[src/rtl/tetris_pkg.sv]
// Shared definitions for the falling-piece game blocks: board geometry,
// piece type encoding, controller state encoding and the type-mapping helper.
package tetris_pkg;

  localparam int COLS      = 10;
  localparam int ROWS      = 20;
  localparam int NUM_TYPES = 7;

  // Galois feedback mask for x^16 + x^14 + x^13 + x^11 + 1 (right-shifting form)
  localparam logic [15:0] LFSR_TAPS = 16'hB400;

  typedef enum logic [2:0] {
    T_I = 3'd0,
    T_O = 3'd1,
    T_T = 3'd2,
    T_S = 3'd3,
    T_Z = 3'd4,
    T_J = 3'd5,
    T_L = 3'd6
  } piece_t;

  typedef enum logic [2:0] {
    ST_IDLE,
    ST_SPAWN,
    ST_CHECK,
    ST_FALL,
    ST_LOCK,
    ST_WAIT,
    ST_OVER
  } state_t;

  // Fold the 8 raw LFSR codes onto the 7 piece types; the unused code 7 becomes type 0.
  function automatic logic [2:0] map_type(input logic [2:0] raw);
    return (raw == 3'(NUM_TYPES)) ? 3'(T_I) : raw;
  endfunction

endpackage

[src/rtl/piece_lfsr.sv]
// Free-running 16-bit Galois LFSR producing a candidate piece type every cycle.
module piece_lfsr
  import tetris_pkg::*;
#(
  parameter logic [15:0] LFSR_SEED = 16'hACE1
) (
  input  logic       clk,
  input  logic       rst,
  output logic [2:0] type_out
);

  logic [15:0] lfsr;

  // Shift right every cycle; feedback bit lfsr[0] is folded back through the tap mask.
  always_ff @(posedge clk) begin
    // NOTE: sequential state is written with non-blocking assignments so every
    // register samples pre-edge values regardless of statement order.
    if (rst) lfsr <= LFSR_SEED;
    else     lfsr <= {1'b0, lfsr[15:1]} ^ (lfsr[0] ? LFSR_TAPS : 16'h0000);
  end

  assign type_out = map_type(lfsr[2:0]);

endmodule

[src/rtl/piece_ctrl.sv]
// Falling-piece controller: owns the active piece position/orientation, applies
// button and gravity moves gated by the board's permission flags, commits the
// piece with a one-cycle refresh pulse and spawns the next one.
// The piece type output is named piece_type because 'type' is a reserved word.
module piece_ctrl
  import tetris_pkg::*;
#(
  parameter int          SPAWN_X   = 3,
  parameter int          SPAWN_Y   = 0,
  parameter logic [15:0] LFSR_SEED = 16'hACE1,
  parameter int          WAIT_MIN  = 2
) (
  input  logic        clk,
  input  logic        rst,
  input  logic        start,
  input  logic        btn_l,
  input  logic        btn_r,
  input  logic        btn_rot,
  input  logic        btn_dn,
  input  logic        tick,
  input  logic        el,
  input  logic        er,
  input  logic        eu,
  input  logic        edrop,
  input  logic        overflow,
  input  logic        refresh_done,
  output logic [4:0]  x,
  output logic [4:0]  y,
  output logic [2:0]  piece_type,
  output logic [1:0]  dir,
  output logic [2:0]  next_type,
  output logic        refresh,
  output logic        game_over,
  output logic [15:0] piece_cnt
);

  localparam int          WCW       = $clog2(WAIT_MIN + 1) + 1;
  localparam logic [2:0]  SEED_TYPE = map_type(LFSR_SEED[2:0]);

  state_t           state;
  logic [WCW-1:0]   wait_cnt;
  logic [2:0]       cand_type;

  piece_lfsr #(.LFSR_SEED(LFSR_SEED)) u_lfsr (
    .clk      (clk),
    .rst      (rst),
    .type_out (cand_type)
  );

  // Controller FSM with all outputs registered; refresh defaults low so it
  // is a single-cycle pulse coinciding with the LOCK state.
  always_ff @(posedge clk) begin
    if (rst) begin
      state      <= ST_IDLE;
      x          <= 5'(SPAWN_X);
      y          <= 5'(SPAWN_Y);
      dir        <= 2'd0;
      piece_type <= 3'(T_I);
      next_type  <= SEED_TYPE;
      refresh    <= 1'b0;
      game_over  <= 1'b0;
      piece_cnt  <= 16'd0;
      wait_cnt   <= '0;
    end else begin
      refresh <= 1'b0;
      case (state)
        ST_IDLE: begin
          if (start) state <= ST_SPAWN;
        end

        ST_SPAWN: begin
          x          <= 5'(SPAWN_X);
          y          <= 5'(SPAWN_Y);
          dir        <= 2'd0;
          piece_type <= next_type;
          next_type  <= cand_type;
          state      <= ST_CHECK;
        end

        // Permission/overflow inputs now describe the freshly spawned piece.
        ST_CHECK: begin
          if (overflow) begin
            state     <= ST_OVER;
            game_over <= 1'b1;
          end else begin
            state <= ST_FALL;
          end
        end

        // One action per cycle; gravity and soft drop outrank player moves.
        ST_FALL: begin
          if (tick || btn_dn) begin
            if (edrop) begin
              y <= y + 5'd1;
            end else begin
              state   <= ST_LOCK;
              refresh <= 1'b1;
            end
          end else if (btn_rot && eu) begin
            dir <= dir + 2'd1;
          end else if (btn_l && el) begin
            x <= x - 5'd1;
          end else if (btn_r && er) begin
            x <= x + 5'd1;
          end
        end

        ST_LOCK: begin
          piece_cnt <= piece_cnt + 16'd1;
          wait_cnt  <= WCW'(1);
          state     <= ST_WAIT;
        end

        // The board needs WAIT_MIN cycles before its idle flag is trustworthy.
        ST_WAIT: begin
          if ((wait_cnt >= WCW'(WAIT_MIN)) && refresh_done) begin
            state <= ST_SPAWN;
          end else if (wait_cnt < WCW'(WAIT_MIN)) begin
            wait_cnt <= wait_cnt + WCW'(1);
          end
        end

        ST_OVER: begin
          if (start) begin
            piece_cnt <= 16'd0;
            game_over <= 1'b0;
            state     <= ST_SPAWN;
          end
        end

        default: state <= ST_IDLE;
      endcase
    end
  end

endmodule

[config.mk]
export PLATFORM = asap7
export DESIGN_NAME = piece_ctrl
export DESIGN_NICKNAME = d
export VERILOG_FILES = /design/src/rtl/tetris_pkg.sv /design/src/rtl/piece_lfsr.sv /design/src/rtl/piece_ctrl.sv
export SDC_FILE = /design/constraint.sdc
export NUM_CORES = 1
export LEC_CHECK = 0
export BUFFER_PORTS_ARGS = -buffer_cell BUFx2_ASAP7_75t_R
export CAP_MARGIN = 20
export CELL_PAD_IN_SITES_DETAIL_PLACEMENT = 1
export CELL_PAD_IN_SITES_GLOBAL_PLACEMENT = 2
export CORE_MARGIN = 1.2
export CORE_UTILIZATION = 37
export CORNER = BC
export DETAILED_ROUTE_END_ITERATION = 10
export GPL_ROUTABILITY_DRIVEN = 1
export GPL_TIMING_DRIVEN = 1
export PLACE_DENSITY = 0.78
export REMOVE_ABC_BUFFERS = 1
export SLEW_MARGIN = 5
export SYNTH_ARGS = -nofsm -noshare
export SYNTH_HDL_FRONTEND = slang
export SYNTH_HIERARCHICAL = 1
export SYNTH_MINIMUM_KEEP_SIZE = 0
export SYNTH_SLANG_ARGS = --single-unit
[constraint.sdc]
# times in ps, capacitances in fF
create_clock -name clk -period 220 [get_ports clk]
set_input_delay 11 -clock clk [delete_from_list [all_inputs] [get_ports clk]]
set_output_delay 11 -clock clk [all_outputs]
set_load 3 [all_outputs]
* Yosys cells after proc, flatten, opt, wreduce, memory -nomap -nowiden
Index checks and enable logic that the tools add are counted.
** Cells by class
- $add $sub $neg :: 6
- Muxes and demuxes :: 28
- Bitwise logic cells :: 3
- Reduce and logical (&&, ||, !) cells :: 19
- Eq/ne operators :: 20
- Magnitude comparators :: 2
** Operator list (number)
- $mux W16 :: 2
- $pmux W16 S2 :: 1
- $mux W5 :: 6
- $mux W3 :: 8
- $ne A2 B2 Y1 const B :: 11
- $pmux W5 S2 :: 2
- $pmux W3 S6 :: 1
- $add A16 B1 Y16 const B :: 1
- $xor A15 B16 Y16 :: 1
- $eq A3 B3 Y1 const B :: 4
- $reduce_and A3 Y1 :: 4
- $add A5 B1 Y5 const B :: 2
- $reduce_and A4 Y1 :: 2
- $reduce_bool A2 Y1 :: 4
- $eq A3 B2 Y1 const B :: 2
- $pmux W3 S2 :: 1
- $sub A5 B1 Y5 const B :: 1
- $logic_and A1 B1 Y1 :: 4
- $mux W2 :: 2
- $pmux W2 S2 :: 1
- $add A3 B1 Y3 const B :: 1
- $eq A3 B1 Y1 const B :: 1
- $ge A3 B2 Y1 const B :: 1
- $logic_not A3 Y1 :: 1
- 11 further kinds :: 14
** Storage, ports and cells
- Register bits :: 58
- Output and inout port bits :: 36
- Input port bits :: 14
- Logic and storage cells :: 89

* Logic depth before layout (Yosys ltp)
Gate-level depths: netlist of the first run.
- Depth in word-level cells :: 6
- Depth in mapped cells :: 8
- Depth with buffers taken out :: 8

* Hierarchy
The synthesis of the first run kept the hierarchy.
** By module, submodules not included
- piece_ctrl :: seq. area each 12.247 µm², area an instance 31.726 µm², cells an instance 257, times used 1
- piece_lfsr :: seq. area each 4.666 µm², area an instance 7.436 µm², cells an instance 43, times used 1

* Worst setup path before layout of the first run
OpenSTA, ideal clock, no wires.
- Kind :: reg-to-reg
- Start :: reg piece_cnt[3]
- End :: reg piece_cnt[9]
- Data arrival time :: 175.3 ps
- Setup slack :: 29.8 ps
- Clock period less this slack :: 190.2 ps
- Stages on the path, launching flop included :: 6
- Buffers on the path :: 0
- Required time :: 205.1 ps
- Cell sequence :: DFFHQNx1 > OR3x2 > OR5x2 > OR3x2 > XNOR2x1 > AND2x4
** Between the ends
- Word-level cells in the longest chain between the ends :: 2
** RTL lines
- start, declared :: line piece_ctrl.sv:34 : output logic [15:0] piece_cnt
- start signal, assigned :: line piece_ctrl.sv:109 : piece_cnt <= piece_cnt + 16'd1;
- $add A16 B1 Y16 :: line piece_ctrl.sv:109
- $pmux W16 S2 :: line piece_ctrl.sv:66 : case (state)
Every way passes these cells.
A chain may end at the register's enable or synchronous reset.

* Worst setup path in the final report of the first run
- Start :: reg piece_cnt[3]
- End :: reg piece_cnt[12]
Same word-level chain as after synthesis.

==> metrics.md, run 1 <==
| Metric | Value |
|---|---|
| Grt ovf | `0` |
| Largest net degree at the start of global routing | `21` |
| HPWL after DPL | `between 500 and 600 um` |
| Post-route setup TNS | `0 ps` |
| Vias in the first global route | `around 2,600` |
| Hold Startpoint | `eu` |
| Clock root buffer | `BUFx2` |
| Worst Setup SP | `piece_cnt[3]` |
| Die Y | `around 13 um` |
| TritonCTS clock tree | `done` |
| R2R depth | `5` |
| CP arrival | `between 200 and 250 ps` |
| Critical Path, Cell by Cell | `OR3x2 -> OR5x2 -> OR3x2 -> XNOR2x1 -> AND2x4` |
| Fraction of layout cells with a size suffix above 1 | `0.376` |
| Final core utilization | `0.456` |
| Hold Fails Final Rpt | `0` |
| Max FO, Critical Path | `6` |
| Final ANT Viol Nets | `0` |
| Cells after Synth | `300` |
| Row Count | `37` |
| Die width | `12.7 um` |
| Routability cong. | `between 0.5 and 0.6` |
| H-tree depth | `3` |
| Diode count | `0` |
| Leak | `between 20 and 30 nW` |
| Crit path buffers/inverters | `0` |
| DR iter-0 viols | `just over 50` |
| Period utilization | `0.904` |
| Slew margin rel. | `0.799` |
| WL/cell | `approximately 1.6 um` |
| Startpoint Class | `flip-flop` |
| CP max stage delay | `a little under 50 ps` |
| Delay-heaviest family, CP | `simple AND/OR/NAND/NOR gates` |
| Min-delay worst type | `in2reg` |
| RSZ-0062 raised after global routing | `no` |
| GRT Total Usage | `0.0575` |
| CTS resizes | `0` |
| Boundary pin count | `50` |
| Worst R2R End | `piece_cnt[12]` |
| Final WS setup | `about 21 ps` |
| Final net count | `around 380` |
| Syn Area/Cell | `about 0.13 sq um` |
| Clock slew at reported path FFs | `roughly 25 ps` |
| Worst path most repeated cell | `OR3x2` |
| Worst Path Required | `roughly 260 ps` |
| Worst-margin pin slew | `~64 ps` |
| First-pass GRT wire length | `1.21 mm` |
| Synth Cell Area | `39.2 sq um` |
| Status | `complete, no violations` |
| Final min period | `roughly 200 ps` |
| DRC | `0` |
| RR Startpoint | `piece_cnt[3]` |
| Core box area | `102 sq um` |
| Vias/cell | `5.98` |
| Final Skew | `~4.6 ps` |
| Max-cap viol count | `0` |
| Hold Path Sink | `dir[0]` |
| CP max stage cell | `DFFHQNx1` |
| Critical path capture point type | `flip-flop` |
| Vias | `around 2,600` |
| Pre-CTS setup slack | `20.8 ps` |
| Peak supply drop | `approximately 8000 uV` |
| Worst-Skew Late Latency | `roughly 45 ps` |
| Max Root-Sink Buffers | `2` |
| Yosys warns | `33` |
| WL final | `just over 700 um` |
| Endpoints failing setup | `0` |
| Crit Path Class | `reg2reg` |
| Peak Freq | `5.03 GHz` |
| Number of detailed-route iterations in the first pass | `2` |
| Total CTS buffers | `9` |
| Register area share after synthesis | `0.432` |
| Max Slew Vio Count | `0` |
| Netlist cell types | `36` |
| Synth-to-layout area growth | `18.7%` |
| Flops & latches, synth | `58` |
| Initial Utilization | `0.384` |
| PD cells | `between 20,000 and 30,000 mW/mm^2` |
| CTS sink cnt | `58` |
| Full die area | `approximately 160 sq um` |
| Buffers on Ports | `slightly below 50` |
| Hold path cells | `5` |
| Internal reg-to-reg setup slack | `21 ps` |
-- report_power, final --
group | total [mW] | switching [mW] | internal (mW)
clock network | 0.336 | 0.154 | 0.182
registers | 0.501 | 0.0312 | 0.469
logic | 0.394 | 0.216 | 0.177
-- how the worst max path moves through the flow --
stage,end,depth (start not counted)
finish,piece_cnt[12],5
global route,piece_cnt[12],5
CTS,piece_cnt[12],5
detailed placement,piece_cnt[4],5
global placement,piece_cnt[4],5
floorplan,piece_cnt[4],5
-- cells by family (layout without fill, tap and decap cells) --
| logic type | count (synthesis) | after routing | share of synthesized area |
|---|---|---|---|
| flops | 58 | 58 | 0.432 |
| compound gates | 50 | 50 | 0.144 |
| fa+ha+maj | 2 | 2 | 0.0104 |
| buf+inv | 64 | 128 | 0.0879 |
| xor+xnor | 14 | 14 | 0.0599 |
| simple gates | 112 | 112 | 0.266 |
-- tightest hold or removal path, stage by stage --
cell and delay, ps:
BUFx2 10, AND2x2 15, AND4x1 12, INVx1 7, AOI21x1 7
-- cells in the final DEF, fill, tap and decap left out, drive strengths merged --
master / synthesis / final
AND4: 3 / 3
INV: 52 / 54
OR4: 9 / 9
BUF: 12 / 74
OAI21: 7 / 7
OA21: 12 / 12
AND3: 19 / 19
AOI22: 1 / 1
XOR2: 2 / 2
AND2: 13 / 13
AND5: 1 / 1
OR5: 4 / 4
DFFHQN: 58 / 58
OA211: 13 / 13
NOR2: 13 / 13
AO33: 1 / 1
AO21: 7 / 7
AO32: 1 / 1
OR3: 18 / 18
XNOR2: 12 / 12
AOI211: 2 / 2
AOI21: 6 / 6
FA: 2 / 2
OR2: 8 / 8
NAND2: 24 / 24
-- per-layer routing --
metal / global-route usage / wire (um) / up-vias
M7: 0 / 0 / -
M6: 0 / 0 / 0
M5: 0.0211 / 28 / 0
M4: 0.0244 / 39 / 31
M3: 0.108 / 332 / 95
M2: 0.129 / 317 / 1405
M1: - / - / 1089
-- cells in the mapped netlist --
cell,instances,area (sq um)
OR2x2,6,0.525
NAND2x1,24,2.10
OR2x4,2,0.233
XNOR2x2,6,0.962
OA21x2,12,1.22
OR5x2,1,0.131
INVx1,50,2.19
OR4x2,1,0.117
AO21x1,7,0.612
XOR2x1,1,0.175
OR3x2,3,0.306
INVx4,1,0.0875
AO33x2,1,0.146
AND4x1,3,0.306
BUFx6f,3,0.437
AO32x1,1,0.117
BUFx2,8,0.583
NOR2x1,13,1.14
OAI21x1,7,0.816
FAx1,2,0.408
DFFHQNx1,58,16.9
BUFx3,1,0.0875
AOI211x1,2,0.350
XNOR2x1,6,1.05
XOR2x2,1,0.160
OR4x1,8,0.816
OR5x1,3,0.350
AND2x2,10,0.875
INVx2,1,0.0583
OA211x2,13,1.52
AOI22x1,1,0.146
OR3x1,15,1.31
AOI21x1,6,0.700
AND5x1,1,0.117
AND3x1,19,1.66
AND2x4,3,0.437
-- state kept, by name, indices dropped and copies added (netlist names) --
| register | cells |
|---|---|
| piece_type | 3 |
| game_over | 1 |
| wait_cnt | 3 |
| dir | 2 |
| u_lfsr/lfsr | 16 |
| piece_cnt | 16 |
| state | 3 |
| refresh | 1 |
| y | 5 |
| next_type | 3 |
| x | 5 |
-- cell type report --
cell class              instances  area [sq um]
fillers                       671          55.5
multi-input cells             178          18.8
flip-flops and latches         58          16.9
repair buffers                 60          4.46
inverters                      52          2.33
well taps                      74          2.16
clock buffers                  14          1.68
clock inverters                 2         0.146
-- what timing repair did --
item	CTS	global route
hold buffers	5	0
hold endpoints to repair	6	0
setup buffers	0	0
-- stage by stage --
step                      total power, mW  hold slack, ps  cell area [sq um]  instances
after global placement              0.913            30.7               44.3        417
after CTS                            1.24            2.24               46.5        438
final                                1.23            5.01               46.5        438
after floorplan                     0.827            5.73               38.1        288
after global routing                 1.27            4.31               46.5        438
after detailed placement            0.913            30.8               44.3        417
No activity file was read; power rests on OpenSTA's default activity.
==> run 2, diff against run 1 <==
--- a/config.mk
+++ b/config.mk
@@ -14,7 +14,7 @@
 export CORNER = BC
 export DETAILED_ROUTE_END_ITERATION = 10
 export GPL_ROUTABILITY_DRIVEN = 1
-export GPL_TIMING_DRIVEN = 1
+export GPL_TIMING_DRIVEN = 0
 export PLACE_DENSITY = 0.78
 export REMOVE_ABC_BUFFERS = 1
 export SLEW_MARGIN = 5
==> constraint.sdc (replaced) <==
# times in ps, capacitances in fF
create_clock -name clk -period 205 [get_ports clk]
set_input_delay 10.25 -clock clk [delete_from_list [all_inputs] [get_ports clk]]
set_output_delay 10.25 -clock clk [all_outputs]
set_load 3 [all_outputs]
==> metrics.md, run 2 (same netlist as run 1, synthesis figures left out) <==
| Metric | Value |
|---|---|
| Row Count | `37 (unchanged)` |
| Most frequent cells in the layout | `BUFx2 (63), DFFHQNx1 (56), INVx1 (50)` |
| CP max stage cell | `DFFHQNx1` |
| Hold_ws | `2.72 ps (-2.29 ps)` |
| Worst path most repeated cell | `OR3x2` |
| Crit path buffers/inverters | `0 (unchanged)` |
| Die Y | `12.7 um (unchanged)` |
| Max Root-Sink Buffers | `2 (unchanged)` |
| Grt ovf | `0 (unchanged)` |
| CTS sink cnt | `58 (unchanged)` |
| Final min period | `199 ps (-0.106 ps)` |
| Final ANT Viol Nets | `0 (unchanged)` |
| Clock root buffer | `BUFx2` |
| Peak supply drop | `7260 uV (-10%)` |
| TritonCTS clock tree | `done` |
| Delay-heaviest family, CP | `simple AND/OR/NAND/NOR gates` |
| DR iter-0 viols | `64 (+25%)` |
| Most common cell after layout, fill and taps aside | `BUFx2` |
| Largest net degree at the start of global routing | `22 (+4.8%)` |
| Fillers | `685 (+2.1%)` |
| Final core utilization | `0.455 (-0.00129)` |
| Total CTS buffers | `9 (unchanged)` |
| Buffers on Ports | `49 (unchanged)` |
| Initial Utilization | `0.384 (unchanged)` |
| DRC | `0 (unchanged)` |
| Vias/cell | `5.96 (-0.42%)` |
| Leak | `29.8 nW (-0.12%)` |
| RSZ-0062 raised after global routing | `no` |
| HPWL after DPL | `524 um (-4.3%)` |
| Die width | `12.7 um (unchanged)` |
| Post-route setup TNS | `0 ps (unchanged)` |
| Synth-to-layout area growth | `18.4%` |
| WL final | `717 um (-0.14%)` |
| Final net count | `373 (-0.53%)` |
| Clock slew at reported path FFs | `24 ps (about the same)` |
| Diode count | `0 (unchanged)` |
| Vias | `2,597 (-0.88%)` |
| Full die area | `161 sq um (unchanged)` |
| Worst Setup SP | `piece_cnt[2]` |
| Wire length on M2 | `308 um (-2.8%)` |
| Startpoint Class | `flip-flop` |
| Min-delay worst type | `in2reg` |
| RR Startpoint | `piece_cnt[2]` |
| Finished Cell Area | `46.4 sq um (-0.28%)` |
| Max-cap viol count | `0 (unchanged)` |
| Routability cong. | `0.510 (-2.3%)` |
| Placed cell areas | `43.8 sq um (-1.2%)` |
| Hold Startpoint | `eu` |
| Worst Path Required | `242 ps (-14 ps)` |
| Critical Path, Cell by Cell | `OR3x2 -> OR5x2 -> OR3x2 -> XNOR2x1 -> AND2x4` |
| Vias in the first global route | `2,619 (-1.1%)` |
| Endpoints failing setup | `0 (unchanged)` |
| Max FO, Critical Path | `6 (unchanged)` |
| Max Slew Vio Count | `0 (unchanged)` |
| Status | `complete, no violations` |
| M4 Routed Length | `44 um (+13%)` |
| Worst-margin pin slew | `99.6 ps (+35.3 ps)` |
| H-tree depth | `3 (unchanged)` |
| Peak Freq | `5.03 GHz (about the same)` |
| Crit Path Class | `reg2reg` |
| Boundary pin count | `50 (unchanged)` |
| Number of detailed-route iterations in the first pass | `3 (+1)` |
| Core box area | `102 sq um (unchanged)` |
| First-pass GRT wire length | `1.19 mm (-2.0%)` |
| Period utilization | `0.970 (+0.0656)` |
| Hold Fails Final Rpt | `0 (unchanged)` |
| M3 wire length | `335 um (+0.90%)` |
| Largest regs | `piece_cnt x16, u_lfsr/lfsr x16` |
| Final WS setup | `6.24 ps (-14.9 ps)` |
| Fraction of layout cells with a size suffix above 1 | `0.381 (+0.00484)` |
| CP arrival | `235 ps (about the same)` |
| Final Skew | `3.71 ps (-0.916 ps)` |
| Critical path capture point type | `flip-flop` |
| GRT Total Usage | `0.0565 (-0.00101)` |
| PD cells | `28,700 mW/mm^2 (+8.6%)` |
| WL/cell | `1.64 um (+0.32%)` |
| CP max stage delay | `49 ps (about the same)` |
| Pre-CTS setup slack | `-11.4 ps (-32.1 ps)` |
| Worst-Skew Late Latency | `45 ps (about the same)` |
| Slew margin rel. | `0.689 (-0.110)` |
run 2: cell types whose count changed in the layout (fill, tap and decap cells not counted), sizes merged:
cell	change
BUF	-2
run 2: per-stage QoR:
| step | power (mW) | instances |
|---|---|---|
| floorplan | 0.887 | 288 |
| global placement | 0.962 | 411 |
| detailed placement | 0.964 | 411 |
| CTS | 1.32 | 432 |
| global route | 1.38 | 436 |
| finish | 1.33 | 436 |
run 2: worst paths after layout:
kind                           to  cells after the start  slack, ps
setup / recovery     piece_cnt[9]                      5          6
hold / removal             dir[0]                      5          3
hold reg to reg   u_lfsr/lfsr[11]                      1         28
setup reg to reg     piece_cnt[9]                      5          6
run 2: metal layers:
layer	global-route usage	vias to the layer above	part of all wire
M5	0.0242	0	0.042
M2	0.124	1391	0.43
M4	0.0239	32	0.061
M1	-	1084	-
M7	0	-	0
M6	0	0	0
M3	0.106	90	0.47
run 2: layout make-up:
type	count	area [sq um]	share of cell area
Clock inverter	2	0.146	0.00314
Tap cell	74	2.16	0.0465
Clock buffer	14	1.68	0.0362
Timing Repair Buffer	58	4.29	0.0925
Inverter	52	2.33	0.0503
Multi-Input combinational cell	178	18.8	0.406
Sequential cell	58	16.9	0.365
run 2: timing repair:
action / 4_1_cts / 5_1_grt
setup endpoints to repair: 9 / 7
setup buffers: 0 / 4
pin swaps: 0 / 1
hold buffers: 5 / 0
gates resized for setup: 2 / 1
gates cloned: 0 / 0
hold endpoints to repair: 15 / 0
run 2: worst min-delay path, stage by stage:
cell	delay (ps)
BUFx2	10
AND2x2	15
AND4x1	12
INVx1	6
AOI21x1	6
run 2: power breakdown:
part / leakage, nW / total (mW) / switching, mW / internal (mW)
logic: 19.2 / 0.416 / 0.220 / 0.196
clock network: 1.44 / 0.362 / 0.167 / 0.195
registers: 9.26 / 0.554 / 0.0476 / 0.506
total: 29.8 / 1.33 / 0.435 / 0.897
==> run 3, diff against run 2 <==
--- a/config.mk
+++ b/config.mk
@@ -15,7 +15,7 @@
 export DETAILED_ROUTE_END_ITERATION = 10
 export GPL_ROUTABILITY_DRIVEN = 1
 export GPL_TIMING_DRIVEN = 0
-export PLACE_DENSITY = 0.78
+export PLACE_DENSITY_LB_ADDON = 0.1
 export REMOVE_ABC_BUFFERS = 1
 export SLEW_MARGIN = 5
 export SYNTH_ARGS = -nofsm -noshare
==> metrics.md, run 3 (same netlist as run 1, synthesis figures left out) <==
| Metric | Value |
|---|---|
| Status | `complete, no violations` |
| Final net count | `374 (+0.27%)` |
| Critical path capture point type | `flip-flop` |
| Period utilization | `0.978 (+0.00811)` |
| WL/cell | `1.62 um (-1.5%)` |
| Die Y | `12.7 um (unchanged)` |
| Grt ovf | `0 (unchanged)` |
| Endpoints failing setup | `0 (unchanged)` |
| CP arrival | `239 ps (+3 ps)` |
| Cell Count, Final, Fillers Out | `437 (+0.23%)` |
| Hold Fails Final Rpt | `0 (unchanged)` |
| Internal reg-to-reg setup slack | `5 ps (-2 ps)` |
| Row Count | `37 (unchanged)` |
| Final WS setup | `4.57 ps (-1.66 ps)` |
| Final ANT Viol Nets | `0 (unchanged)` |
| Largest regs | `piece_cnt x16, u_lfsr/lfsr x16` |
| PD cells | `29,300 mW/mm^2 (+1.9%)` |
| Clock slew at reported path FFs | `26 ps (+2 ps)` |
| Boundary pin count | `50 (unchanged)` |
| Leak | `30.2 nW (+1.1%)` |
| Register area | `16.9 sq um (unchanged)` |
| Max-cap viol count | `0 (unchanged)` |
| Diode count | `0 (unchanged)` |
| GRT busiest layer | `M2` |
| Clock root buffer | `BUFx2` |
| Crit path buffers/inverters | `0 (unchanged)` |
| Core box area | `102 sq um (unchanged)` |
| First-pass GRT wire length | `1.20 mm (+1.3%)` |
| Synth-to-layout area growth | `19.2%` |
| DP Cell Count | `411 (unchanged)` |
| Pre-CTS setup slack | `-10.6 ps (+0.775 ps)` |
| Finished Cell Area | `46.7 sq um (+0.66%)` |
| Min-delay worst type | `in2reg` |
| Max Slew Vio Count | `0 (unchanged)` |
| Multi-input logic area | `18.8 sq um (unchanged)` |
| Worst-Skew Late Latency | `46 ps (about the same)` |
| GRT Total Usage | `0.0570 (+0.000509)` |
| M2 Use GR | `0.123 (-0.000719)` |
| Buffers on Ports | `49 (unchanged)` |
| M3 GRT Util | `0.108 (+0.00224)` |
| Placed cell areas | `43.8 sq um (unchanged)` |
| Die width | `12.7 um (unchanged)` |
| WL final | `708 um (-1.3%)` |
| Fraction of layout cells with a size suffix above 1 | `0.383 (+0.00170)` |
| HPWL after DPL | `528 um (+0.71%)` |
| Startpoint Class | `flip-flop` |
| Peak supply drop | `6930 uV (-4.6%)` |
| DR iter-0 viols | `44 (-31%)` |
| Worst-margin pin slew | `100 ps (+0.796 ps)` |
| Slew margin rel. | `0.686 (-0.00249)` |
| TritonCTS clock tree | `done` |
| Most common cell after layout, fill and taps aside | `BUFx2` |
| Most frequent cells in the layout | `BUFx2 (65), DFFHQNx1 (56), INVx1 (50)` |
| Routability cong. | `0.527 (+3.4%)` |
| Hold_ws | `1.58 ps (-1.13 ps)` |
| Final core utilization | `0.458 (+0.00300)` |
| M4 Track Usage GR | `0.0198 (-0.00415)` |
| Vias in the first global route | `2,717 (+3.7%)` |
| Critical Path, Cell by Cell | `OR3x2 -> OR5x2 -> OR3x2 -> XNOR2x1 -> AND2x4` |
| Vias | `2,574 (-0.89%)` |
| Peak Freq | `4.99 GHz (-0.83%)` |
| Largest net degree at the start of global routing | `22 (unchanged)` |
| Worst Path Required | `243 ps (about the same)` |
| CP max stage delay | `50 ps (about the same)` |
| Final min period | `200 ps (+1.66 ps)` |
| CP max stage cell | `DFFHQNx1` |
| Final Skew | `3.97 ps (+0.260 ps)` |
| Number of detailed-route iterations in the first pass | `3 (unchanged)` |
| Max FO, Critical Path | `6 (unchanged)` |
| Crit Path Class | `reg2reg` |
| CTS sink cnt | `58 (unchanged)` |
| Delay-heaviest family, CP | `simple AND/OR/NAND/NOR gates` |
| RSZ-0062 raised after global routing | `no` |
| DRC | `0 (unchanged)` |
| Vias/cell | `5.89 (-1.1%)` |
| Fillers | `685 (unchanged)` |
| Worst path most repeated cell | `OR3x2` |
| Total CTS buffers | `9 (unchanged)` |
| Initial Utilization | `0.384 (unchanged)` |
| Max Root-Sink Buffers | `2 (unchanged)` |
| Full die area | `161 sq um (unchanged)` |
| H-tree depth | `3 (unchanged)` |
## run 3: cell types whose count changed in the layout (fill, tap and decap cells not counted)
cell / previous run / this run
BUFx6f: 0 / 1
BUFx2: 63 / 65
BUFx24: 1 / 2
BUFx4f: 3 / 0
INVx5: 0 / 1
INVx6: 0 / 2
BUFx3: 4 / 2
BUFx12: 1 / 0
## run 3: report_power, final
part / switching (mW) / internal [mW]
Sequential: 0.0430 / 0.506
Clock: 0.191 / 0.207
Combinational: 0.223 / 0.196
## run 3: worst min-delay path, cell delays in order
cell	delay, ps
BUFx2	10
AND2x2	15
AND4x1	12
INVx1	6
AOI21x1	6
## run 3: layer usage
layer	part of all wire	vias to the layer above	wire length [um]
M1	-	1088	-
M2	0.44	1355	308
M3	0.46	92	326
M4	0.051	39	36
M5	0.051	0	36
M6	0	0	0
M7	0	-	0
## run 3: through the flow
step / setup TNS [ps] / power [mW]
2_1_floorplan: 0 / 0.887
3_3_place_gp: -77.8 / 0.963
3_5_place_dp: -87.2 / 0.964
4_1_cts: 0 / 1.36
5_1_grt: 0 / 1.41
6_report: 0 / 1.37
## run 3: final timing paths
| check | startpoint | endpoint | cells after the start |
|---|---|---|---|
| worst min-delay path | btn_rot | dir[0] | 5 |
| worst max-delay path | piece_cnt[3] | piece_cnt[9] | 5 |
| worst max register to register | piece_cnt[3] | piece_cnt[9] | 5 |
| worst min register to register | u_lfsr/lfsr[7] | u_lfsr/lfsr[6] | 1 |
## run 3: repair_timing
action	in CTS	in global routing
gates resized for setup	2	1
setup buffers	0	3
hold buffers	6	1
endpoints found under the setup margin	10	6
pin swaps	0	1
endpoints found under the hold margin	13	1
## run 3: layout make-up
class,instances,share of cell area
Inverter,52,0.0500
Clock inverter,5,0.0103
Multi-Input combinational cell,178,0.403
Timing Repair Buffer,59,0.0943
Clock buffer,11,0.0328
Tap cell,74,0.0462
Sequential cell,58,0.363
